[config.mk]
export PLATFORM = asap7
export DESIGN_NAME = regfile_cp0_unit
export DESIGN_NICKNAME = d
export VERILOG_FILES = /design/src/rtl/regfile_cp0_pkg.sv /design/src/rtl/regfile_cp0_unit_cp0_regs.sv /design/src/rtl/regfile_cp0_unit.sv
export SDC_FILE = /design/constraint.sdc
export NUM_CORES = 2
export LEC_CHECK = 0
export BUFFER_PORTS_ARGS = -buffer_cell BUFx4_ASAP7_75t_R
export CAP_MARGIN = 20
export CELL_PAD_IN_SITES_DETAIL_PLACEMENT = 0
export CELL_PAD_IN_SITES_GLOBAL_PLACEMENT = 2
export CORE_ASPECT_RATIO = 1.4
export CORE_MARGIN = 2.5
export CORE_UTILIZATION = 47
export CORNER = TC
export DETAILED_ROUTE_END_ITERATION = 12
export GPL_TIMING_DRIVEN = 0
export PLACE_DENSITY = 0.93
export SETUP_SLACK_MARGIN = 15.0
export SLEW_MARGIN = 20
export SYNTH_ARGS = -nofsm -noshare
export SYNTH_HDL_FRONTEND = slang
export SYNTH_SLANG_ARGS = --single-unit
[constraint.sdc]
# times in ps, capacitances in fF
create_clock -name i_clk -period 5620 [get_ports i_clk]
set_input_delay 562 -clock i_clk [delete_from_list [all_inputs] [get_ports i_clk]]
set_output_delay 562 -clock i_clk [all_outputs]
set_load 5 [all_outputs]
[src/rtl/regfile_cp0_pkg.sv]
// regfile_cp0_pkg: CP0 register map, field positions, exception codes and FSM states
package regfile_cp0_pkg;
  localparam logic [4:0] CP0_COUNT   = 5'd9;
  localparam logic [4:0] CP0_COMPARE = 5'd11;
  localparam logic [4:0] CP0_STATUS  = 5'd12;
  localparam logic [4:0] CP0_CAUSE   = 5'd13;
  localparam logic [4:0] CP0_EPC     = 5'd14;
  localparam int ST_IE     = 0;
  localparam int ST_EXL    = 1;
  localparam int ST_IM7    = 15;
  localparam int CA_EXC_LO = 2;
  localparam int CA_EXC_HI = 6;
  localparam int CA_SW_LO  = 8;
  localparam int CA_SW_HI  = 9;
  localparam int CA_IP7    = 15;
  localparam logic [4:0] EXC_BREAK   = 5'b00001;
  localparam logic [4:0] EXC_SYSCALL = 5'b00011;
  localparam logic [4:0] EXC_OVF     = 5'b01100;
  localparam logic [4:0] EXC_UNDEF   = 5'b11111;
  typedef enum logic {ST_NORMAL = 1'b0, ST_EXC = 1'b1} exc_state_e;
endpackage

[src/rtl/regfile_cp0_unit_cp0_regs.sv]
// cp0_regs: Count/Compare timer, Status, Cause, EPC, exception FSM and PC redirect
module cp0_regs
  import regfile_cp0_pkg::*;
#(
  parameter int DATA_W = 32,
  parameter logic [DATA_W-1:0] EXC_VECTOR = 32'h0000_0180,
  parameter int EXC_CNT_W = 8
) (
  input  logic                 i_clk,
  input  logic                 i_rst,
  input  logic [4:0]           i_raddr,
  output logic [DATA_W-1:0]    o_rdata,
  input  logic                 i_mtc0_en,
  input  logic [4:0]           i_mtc0_addr,
  input  logic [DATA_W-1:0]    i_mtc0_data,
  input  logic                 i_exc_valid,
  input  logic [4:0]           i_exc_code,
  input  logic [DATA_W-1:0]    i_exc_pc,
  input  logic                 i_eret,
  output logic                 o_redirect,
  output logic [DATA_W-1:0]    o_redirect_pc,
  output logic                 o_in_exception,
  output logic                 o_timer_irq,
  output logic [EXC_CNT_W-1:0] o_exc_count
);
  exc_state_e r_state, w_state_nxt;
  logic [DATA_W-1:0] r_count, r_compare, r_status, r_cause, r_epc;
  logic [DATA_W-1:0] w_status_base, w_cause_nxt;
  logic w_wr_count, w_wr_compare, w_wr_status, w_wr_cause, w_wr_epc, w_exl, w_eret_take;
  assign w_wr_count   = i_mtc0_en && i_mtc0_addr == CP0_COUNT;
  assign w_wr_compare = i_mtc0_en && i_mtc0_addr == CP0_COMPARE;
  assign w_wr_status  = i_mtc0_en && i_mtc0_addr == CP0_STATUS;
  assign w_wr_cause   = i_mtc0_en && i_mtc0_addr == CP0_CAUSE;
  assign w_wr_epc     = i_mtc0_en && i_mtc0_addr == CP0_EPC;
  assign w_exl        = r_state == ST_EXC;
  assign w_eret_take  = i_eret && w_exl && !i_exc_valid;
  // Exception beats eret, eret beats a software write of EXL
  always_comb begin
    w_state_nxt = i_exc_valid ? ST_EXC :
                  i_eret      ? ST_NORMAL :
                  w_wr_status ? exc_state_e'(i_mtc0_data[ST_EXL]) : r_state;
    w_status_base = w_wr_status ? i_mtc0_data : r_status;
    w_cause_nxt = '0;
    w_cause_nxt[CA_IP7] = w_wr_compare ? 1'b0 :
                          (r_count == r_compare && r_compare != '0) ? 1'b1 : r_cause[CA_IP7];
    w_cause_nxt[CA_EXC_HI:CA_EXC_LO] = i_exc_valid ? i_exc_code : r_cause[CA_EXC_HI:CA_EXC_LO];
    w_cause_nxt[CA_SW_HI:CA_SW_LO] = w_wr_cause ? i_mtc0_data[CA_SW_HI:CA_SW_LO] : r_cause[CA_SW_HI:CA_SW_LO];
  end
  always_ff @(posedge i_clk or posedge i_rst) begin
    if (i_rst) r_state <= ST_NORMAL;
    else r_state <= w_state_nxt;
  end
  always_ff @(posedge i_clk or posedge i_rst) begin
    if (i_rst) begin
      r_count       <= '0;
      r_compare     <= '0;
      r_status      <= '0;
      r_cause       <= '0;
      r_epc         <= '0;
      o_redirect    <= 1'b0;
      o_redirect_pc <= '0;
      o_exc_count   <= '0;
    end else begin
      r_count       <= w_wr_count ? i_mtc0_data : r_count + DATA_W'(1);
      r_compare     <= w_wr_compare ? i_mtc0_data : r_compare;
      r_status      <= {w_status_base[DATA_W-1:ST_EXL+1], w_state_nxt == ST_EXC, w_status_base[ST_IE]};
      r_cause       <= w_cause_nxt;
      r_epc         <= (i_exc_valid && !w_exl) ? i_exc_pc : w_wr_epc ? i_mtc0_data : r_epc;
      o_redirect    <= i_exc_valid || w_eret_take;
      o_redirect_pc <= i_exc_valid ? EXC_VECTOR : w_eret_take ? r_epc : o_redirect_pc;
      o_exc_count   <= (i_exc_valid && o_exc_count != '1) ? o_exc_count + EXC_CNT_W'(1) : o_exc_count;
    end
  end
  assign o_rdata = i_raddr == CP0_COUNT   ? r_count :
                   i_raddr == CP0_COMPARE ? r_compare :
                   i_raddr == CP0_STATUS  ? r_status :
                   i_raddr == CP0_CAUSE   ? r_cause :
                   i_raddr == CP0_EPC     ? r_epc : '0;
  assign o_in_exception = w_exl;
  assign o_timer_irq = r_cause[CA_IP7] & r_status[ST_IM7] & r_status[ST_IE] & !w_exl;
endmodule

[src/rtl/regfile_cp0_unit.sv]
// regfile_cp0_unit: 2R/1W GPR file with write-through bypass plus integrated CP0
module regfile_cp0_unit
  import regfile_cp0_pkg::*;
#(
  parameter int DATA_W = 32,
  parameter int REG_ADDR_W = 5,
  parameter logic [DATA_W-1:0] EXC_VECTOR = 32'h0000_0180,
  parameter int EXC_CNT_W = 8
) (
  input  logic                  i_clk,
  input  logic                  i_rst,
  input  logic [REG_ADDR_W-1:0] i_rs_addr,
  input  logic [REG_ADDR_W-1:0] i_rt_addr,
  output logic [DATA_W-1:0]     o_rs_data,
  output logic [DATA_W-1:0]     o_rt_data,
  input  logic                  i_wr_en,
  input  logic [REG_ADDR_W-1:0] i_wr_addr,
  input  logic [DATA_W-1:0]     i_wr_data,
  input  logic                  i_wb_is_nop,
  input  logic [4:0]            i_cp0_raddr,
  output logic [DATA_W-1:0]     o_cp0_rdata,
  input  logic                  i_mtc0_en,
  input  logic [4:0]            i_mtc0_addr,
  input  logic [DATA_W-1:0]     i_mtc0_data,
  input  logic                  i_exc_valid,
  input  logic [4:0]            i_exc_code,
  input  logic [DATA_W-1:0]     i_exc_pc,
  input  logic                  i_eret,
  output logic                  o_redirect,
  output logic [DATA_W-1:0]     o_redirect_pc,
  output logic                  o_in_exception,
  output logic                  o_timer_irq,
  output logic [EXC_CNT_W-1:0]  o_exc_count
);
  logic [DATA_W-1:0] r_gpr [2**REG_ADDR_W];
  logic w_we;
  // A faulting instruction never commits its result
  assign w_we = i_wr_en && i_wr_addr != '0 && !i_wb_is_nop && !i_exc_valid;
  always_ff @(posedge i_clk or posedge i_rst) begin
    if (i_rst) for (int i = 0; i < 2**REG_ADDR_W; i++) r_gpr[i] <= '0;
    else if (w_we) r_gpr[i_wr_addr] <= i_wr_data;
  end
  assign o_rs_data = (w_we && i_wr_addr == i_rs_addr) ? i_wr_data : r_gpr[i_rs_addr];
  assign o_rt_data = (w_we && i_wr_addr == i_rt_addr) ? i_wr_data : r_gpr[i_rt_addr];
  cp0_regs #(.DATA_W(DATA_W), .EXC_VECTOR(EXC_VECTOR), .EXC_CNT_W(EXC_CNT_W)) u_cp0 (
    .i_clk(i_clk),
    .i_rst(i_rst),
    .i_raddr(i_cp0_raddr),
    .o_rdata(o_cp0_rdata),
    .i_mtc0_en(i_mtc0_en),
    .i_mtc0_addr(i_mtc0_addr),
    .i_mtc0_data(i_mtc0_data),
    .i_exc_valid(i_exc_valid),
    .i_exc_code(i_exc_code),
    .i_exc_pc(i_exc_pc),
    .i_eret(i_eret),
    .o_redirect(o_redirect),
    .o_redirect_pc(o_redirect_pc),
    .o_in_exception(o_in_exception),
    .o_timer_irq(o_timer_irq),
    .o_exc_count(o_exc_count)
  );
endmodule

==> Word level (Yosys, flattened, before mapping) <==
Index checks and enable logic that the tools add are counted.
W data, S select, Z words.
{ "totals": {"word_cells": 121, "regBits": 1201} }
{ "op_classes": {"add_sub_neg": 2, "eq_ne": 14, "n_bitwise": 6, "mux": 26, "reduce_logical": 26, "magnitude_cmp": 4} }
{ "op_table": {"columns": ["operator", "n"], "rows": [
  ["$bwmux W1024", 1],
  ["$mux W32", 17],
  ["$bmux W32 S5", 2],
  ["$demux W32 S5", 1],
  ["$eq A5 B4 Y1 const B", 10],
  ["$add A32 B1 Y32 const B", 1],
  ["$eq A32 B32 Y1", 1],
  ["$reduce_bool A32 Y1", 1],
  ["$ge A6 B6 Y1 const B", 3],
  ["$not A5 Y6", 3],
  ["$logic_and A1 B1 Y1", 16],
  ["$eq A5 B5 Y1", 2],
  ["$add A8 B1 Y8 const B", 1],
  ["$ne A8 B8 Y1 const B", 1],
  ["$lt A6 B1 Y1 const B", 1],
  ["$reduce_bool A2 Y1", 3],
  ["$mux W1", 5],
  ["$reduce_bool A5 Y1", 1],
  ["$and A1 B1 Y1", 3],
  ["$logic_not A1 Y1", 3],
  ["$reduce_bool A3 Y1", 1],
  ["$logic_or A1 B1 Y1", 1]
]} }

==> Logic depth before layout (Yosys ltp) <==
{ "depth": {"word_depth": 6, "depth_mapped": 9, "ltp_nobuf": 6} }

==> By module <==
From an unflattened synthesis, not the netlist that was laid out.
{ "hier_totals": {"cells_unflattened": 7863, "hier_area_um2": 1070.245} }
{ "modules_own_cells": {"columns": ["mod", "cells_per_inst", "area_per_inst_um2", "n_inst", "seq_area_each_um2"], "rows": [
  ["regfile_cp0_unit", 6898, 926.151, 1, 376.047],
  ["cp0_regs", 965, 144.094, 1, 67.097]
]} }

==> Worst setup path before layout <==
No wires, ideal clock.
{ "synth_path": {"path_type": "input port to output port", "start": "input port i_wr_addr[1]", "end": "output port o_rs_data[11]", "slack_ps": 4244.1, "t_arrival_ps": 813.9, "path_stages": 9, "cell_sequence": "BUFx2 -> OR5x1 -> AND4x1 -> BUFx3 -> AND4x2 -> AND2x4 -> BUFx3 -> AO21x1 -> OA22x2"} }
{ "synth_between": {"elab_chain_len": 6, "elab_cells_between_ends": 7, "classes_between": "eq/ne (1); mux (1); reduce/logical (5)"} }
{ "synth_rtl": {"columns": ["element", "line_no", "rtl"], "rows": [
  ["from (decl)", "regfile_cp0_unit.sv:17", "input logic [REG_ADDR_W-1:0] i_wr_addr,"],
  ["$reduce_bool A5 Y1", "regfile_cp0_unit.sv:38", "assign w_we = i_wr_en && i_wr_addr != '0 && !i_wb_is_nop && !i_exc_valid;"],
  ["$logic_and A1 B1 Y1 (3 in a row)", "regfile_cp0_unit.sv:38", null],
  ["$logic_and A1 B1 Y1 (*)", "regfile_cp0_unit.sv:43", "assign o_rs_data = (w_we && i_wr_addr == i_rs_addr) ? i_wr_data : r_gpr[i_rs_addr];"],
  ["$mux W32 (*)", "regfile_cp0_unit.sv:43", null],
  ["to (decl)", "regfile_cp0_unit.sv:14", "output logic [DATA_W-1:0] o_rs_data,"]
]} }
Every way passes the cells marked *; elsewhere a longest branch is shown, timed or not.

==> Worst setup path after layout <==
{ "layout_path": {"start": "input port i_rt_addr[0]", "end": "output port o_rt_data[13]"} }
{ "layout_between": {"elab_chain_len": 5, "elab_cells_between_ends": 7, "classes_between": "eq/ne (1); mux (4); bitwise (1); reduce/logical (1)"} }
{ "layout_rtl": {"columns": ["element", "line_no", "rtl"], "rows": [
  ["from (decl)", "regfile_cp0_unit.sv:13", "input logic [REG_ADDR_W-1:0] i_rt_addr,"],
  ["$not A5 Y6 (implied by the code)", "regfile_cp0_unit.sv:44", "assign o_rt_data = (w_we && i_wr_addr == i_rt_addr) ? i_wr_data : r_gpr[i_rt_addr];"],
  ["$bmux W32 S5", "regfile_cp0_unit.sv:44", null],
  ["$mux W32 (implied by the code) (2 in a row)", "regfile_cp0_unit.sv:44", null],
  ["$mux W32 (*)", "regfile_cp0_unit.sv:44", null],
  ["to (decl)", "regfile_cp0_unit.sv:15", "output logic [DATA_W-1:0] o_rt_data,"]
]} }
Every way passes the cells marked *; elsewhere a longest branch is shown, timed or not. The select of a mux whose other input is x is not followed.

==> summary.md <==
| Metric | Value |
|---|---|
| Result of the run | finished, final reports clean |
| Number of distinct library cells after synthesis | between 40 and 50 |
| Total detailed-routing wirelength | 48400 um |
| Data arrival at the endpoint of the critical path | between 1000 and 1500 ps |
| Part of the total power dissipated in sequential elements | around two fifths |
| Later-pin clock latency in the skew report | 108 ps |
| First-pass GRT wire length | about 62000 um |
| Sequential fraction of the synthesis area | between 40% and 50% |
| Maximum number of pins on one net before global-route repair | 50 |
| Setup repair bufs after CTS | 0 |
| Number of max-slew violations in the final report | 0 |
| Leak pwr | 945 nW |
| # resized after CTS | 0 |
| Final count of negative-setup-slack endpoints | 0 |
| Total CTS buffers | 67 |
| Transition at the pin with the smallest max-transition slack | 148 ps |
| Flip-flop and latch count after synthesis | between 1000 and 1500 |
| Fraction of power consumed by the clock network | roughly 34% |
| Input/output buffers | between 200 and 300 |
| Iter 0 DRT Violations | just under 3000 |
| Overall die area | approximately 0.0028 mm^2 |
| Die height | 61.1 um |
| Weighted congestion reported at the end of routability-driven placement | approximately 0.78 |
| Max Fanout on Critical Path | 10 |
| Horizontal die dimension | 45.1 um |
| Layout overhead on the synthesized area | 13.4% |
| Crit Path Class | input port to output port |
| Worst ir drop on vdd | roughly 0.33 mV |
| Leading cell types by count after synthesis | NAND2x1_ASAP7_75t_R, DFFASRHQNx1_ASAP7_75t_R, OA21x2_ASAP7_75t_R |
| Most frequently used cell type in the post-synthesis netlist | NAND2x1_ASAP7_75t_R |
| Net switching power figure | roughly 0.23 mW |
| GRT overflow | 0 |
| Yosys top cell by area | DFFASRHQNx1_ASAP7_75t_R |
| Most frequently used flop master after synthesis | DFFASRHQNx1_ASAP7_75t_R |
| Clock tree from TritonCTS | built |
| Number of violations of the max-capacitance limit | 0 |
| Logic pwr share | 27.8% |
| Htree depth | 3 |
| Buffer levels on the longest clock path | 3 |
| Post-route ant nets | 0 |
| Switching share of power | 32.3% |
| Worst clock skew on the final layout | ~13 ps |
| Row count | a little over 200 |
| Netlist area before placement | 0.00106 mm^2 |
| Starting density of the core | about 47% |
| Internal power | roughly 0.48 mW |
| Antenna diodes | 0 |
| Count of warnings emitted by yosys | 1 |
| Share of the synthesized area in the top cell type | 41.9% |
| Ratio of cells with drive above 1 in the final layout | between 30% and 40% |
| Setup repair after global routing missed its margin | false |
| PwrDens | roughly 590 mW/mm^2 |
| Routed via count divided by cell count | about 9.6 |
| Total vias in the final route | just over 90000 |
| Global-route usage over all layers | between 20% and 30% |
| Async set-reset flop share out of synthesis | 100% |
| Setup TNS | 0 ps |
| CTS clock-pin slew for the worst setup and hold paths | around 16 ps |
| Leading cell types by total area after synthesis | DFFASRHQNx1_ASAP7_75t_R, NAND2x1_ASAP7_75t_R, OA21x2_ASAP7_75t_R |
| Worst path required time | just over 5000 ps |
| Kind of end point of the critical path | output port |
| Portion of the clock cycle consumed by the worst path in the final layout | 28.0% |
| DR DRC count | 0 |
| Number of top-level pins | 272 |
| Slew HR | 53.9% |
| Number of nets in the layout | about 9300 |
| Number of buffers inserted for hold repair after clock tree synthesis | 0 |
| Element type at the critical path start | input port |
| Minimum clock period after layout | between 1500 and 2000 ps |
| Synth Instances | 7670 |
| Average cell area after synthesis | approximately 0.14 um^2 |
| Cell Count, Final, Fillers Out | 9763 |
| Core region area | between 0.002 and 0.0025 mm^2 |
| CTS sink count | around 1200 |
| Via count of the first global-routing pass | around 78000 |
| Cell at the root of the clock tree | BUFx16f_ASAP7_75t_R |
| Path type of the worst min-delay path | register to register |
| DR WL/cell | 4.95 um |
| Initial DRT Pass Iterations | 5 |
| HPWL Detailed | around 38000 um |
| Placed cells | about 9600 |
| Number of endpoints with negative hold slack in the final report | 0 |
| Fmax | approximately 640 MHz |
cell usage in the layout, fill, tap and decap left out, types with 61 or more instances in the layout:
cell type	synthesis	final
OA211x2_ASAP7_75t_R	585	585
NOR2x1_ASAP7_75t_R	61	61
DFFASRHQNx1_ASAP7_75t_R	1169	1169
AND2x2_ASAP7_75t_R	171	171
BUFx4_ASAP7_75t_R	0	263
TIEHIx1_ASAP7_75t_R	1	1169
NAND2x1_ASAP7_75t_R	1373	1373
OR4x1_ASAP7_75t_R	111	111
BUFx2_ASAP7_75t_R	734	738
INVx1_ASAP7_75t_R	480	479
OR3x1_ASAP7_75t_R	169	169
OA21x2_ASAP7_75t_R	1156	1156
BUFx24_ASAP7_75t_R	0	93
AND3x1_ASAP7_75t_R	139	139
AOI22x1_ASAP7_75t_R	72	72
AO21x1_ASAP7_75t_R	603	603
AO22x1_ASAP7_75t_R	155	155
AO221x1_ASAP7_75t_R	78	78
OR2x2_ASAP7_75t_R	113	113
final timing paths:
| kind | from | end | slack [ps] | depth (start not counted) |
|---|---|---|---|---|
| worst max register to register | u_cp0.r_count[1]$_DFF_PP0_ | u_cp0.r_count[31]$_DFF_PP0_ | 5241 | 7 |
| worst max-delay path | i_rt_addr[0] | o_rt_data[13] | 4048 | 10 |
| max in group asynchronous | i_rst | r_gpr[770]$_DFFE_PP0P_ | 4750 | 8 |
| worst min-delay path | u_cp0.o_redirect_pc[19]$_DFFE_PP0P_ | u_cp0.o_redirect_pc[19]$_DFFE_PP0P_ | 58 | 1 |
| worst min register to register | u_cp0.o_redirect_pc[19]$_DFFE_PP0P_ | u_cp0.o_redirect_pc[19]$_DFFE_PP0P_ | 58 | 1 |
| min in group asynchronous | i_rst | u_cp0.o_redirect_pc[3]$_DFFE_PP0P_ | 483 | 2 |
stage by stage:
| step | hold slack [ps] | power [mW] | setup WS, ps | utilization (%) | instance area [um^2] |
|---|---|---|---|---|---|
| final | 57.8 | 0.707 | 4048 | 53.6 | 1200 |
| after global routing | 59.0 | 0.716 | 4060 | 53.6 | 1200 |
| after CTS | 57.8 | 0.700 | 4072 | 53.6 | 1200 |
| after detailed placement | 57.5 | 0.468 | 4074 | 51.9 | 1160 |
| after global placement | 57.4 | 0.487 | 585 | 51.4 | 1150 |
| after floorplan | 55.1 | 0.433 | 1770 | - | 1110 |
metal layers:
| metal | track usage (%) | vias up | routed length, um |
|---|---|---|---|
| M4 | 9.09 | 2123 | 7330 |
| M1 | - | 28686 | - |
| M6 | 1.08 | 86 | 376 |
| M7 | 2.64 | - | 741 |
| M2 | 33.3 | 51923 | 11600 |
| M3 | 39.3 | 10358 | 22200 |
| M5 | 15.2 | 218 | 6030 |
power groups by stage:
stage,logic [mW],clock network [mW],registers [mW]
finish,0.196,0.238,0.273
global route,0.199,0.242,0.274
CTS,0.192,0.236,0.273
detailed placement,0.191,0,0.277
global placement,0.187,0,0.300
floorplan,0.145,0,0.289
final cells by class:
type | instances | area, um^2
buffer | 791 | 58.6
clock buffer | 94 | 34.8
clock inverter | 22 | 2.14
fill | 12032 | 1040
inverter | 482 | 21.2
multi-input combinational | 5227 | 534
sequential | 1169 | 443
tap | 518 | 15.1
tie | 1169 | 51.1
timing repair buffer | 291 | 38.5
flip-flops by register name, summed over array words and instances (netlist names):
name,cells
u_cp0.r_count,32
u_cp0.r_compare,32
u_cp0.o_redirect,1
u_cp0.o_redirect_pc,32
u_cp0.r_status,32
u_cp0.o_exc_count,8
u_cp0.r_cause,8
u_cp0.r_epc,32
r_gpr,992
logic make-up (layout without fill, tap and decap cells):
logic type / Yosys count / in the layout / share of synthesized area (%)
AO/OA/AOI/OAI: 2978 / 2978 / 31.1
AND/OR/NAND/NOR: 2189 / 2189 / 18.5
buffers and inverters: 1273 / 1680 / 7.55
flip-flops: 1169 / 1169 / 41.9
XOR/XNOR: 60 / 60 / 0.910
other: 1 / 1169 / 0.00414
worst max-delay path, cell delays in order:
cell	delay, ps
BUFx4_ASAP7_75t_R	25
BUFx3_ASAP7_75t_R	31
AND2x2_ASAP7_75t_R	60
BUFx2_ASAP7_75t_R	60
BUFx2_ASAP7_75t_R	59
AOI22x1_ASAP7_75t_R	22
AO32x1_ASAP7_75t_R	48
OA211x2_ASAP7_75t_R	44
OA31x2_ASAP7_75t_R	29
BUFx4_ASAP7_75t_R	33
(Power assumes the default switching activity.)
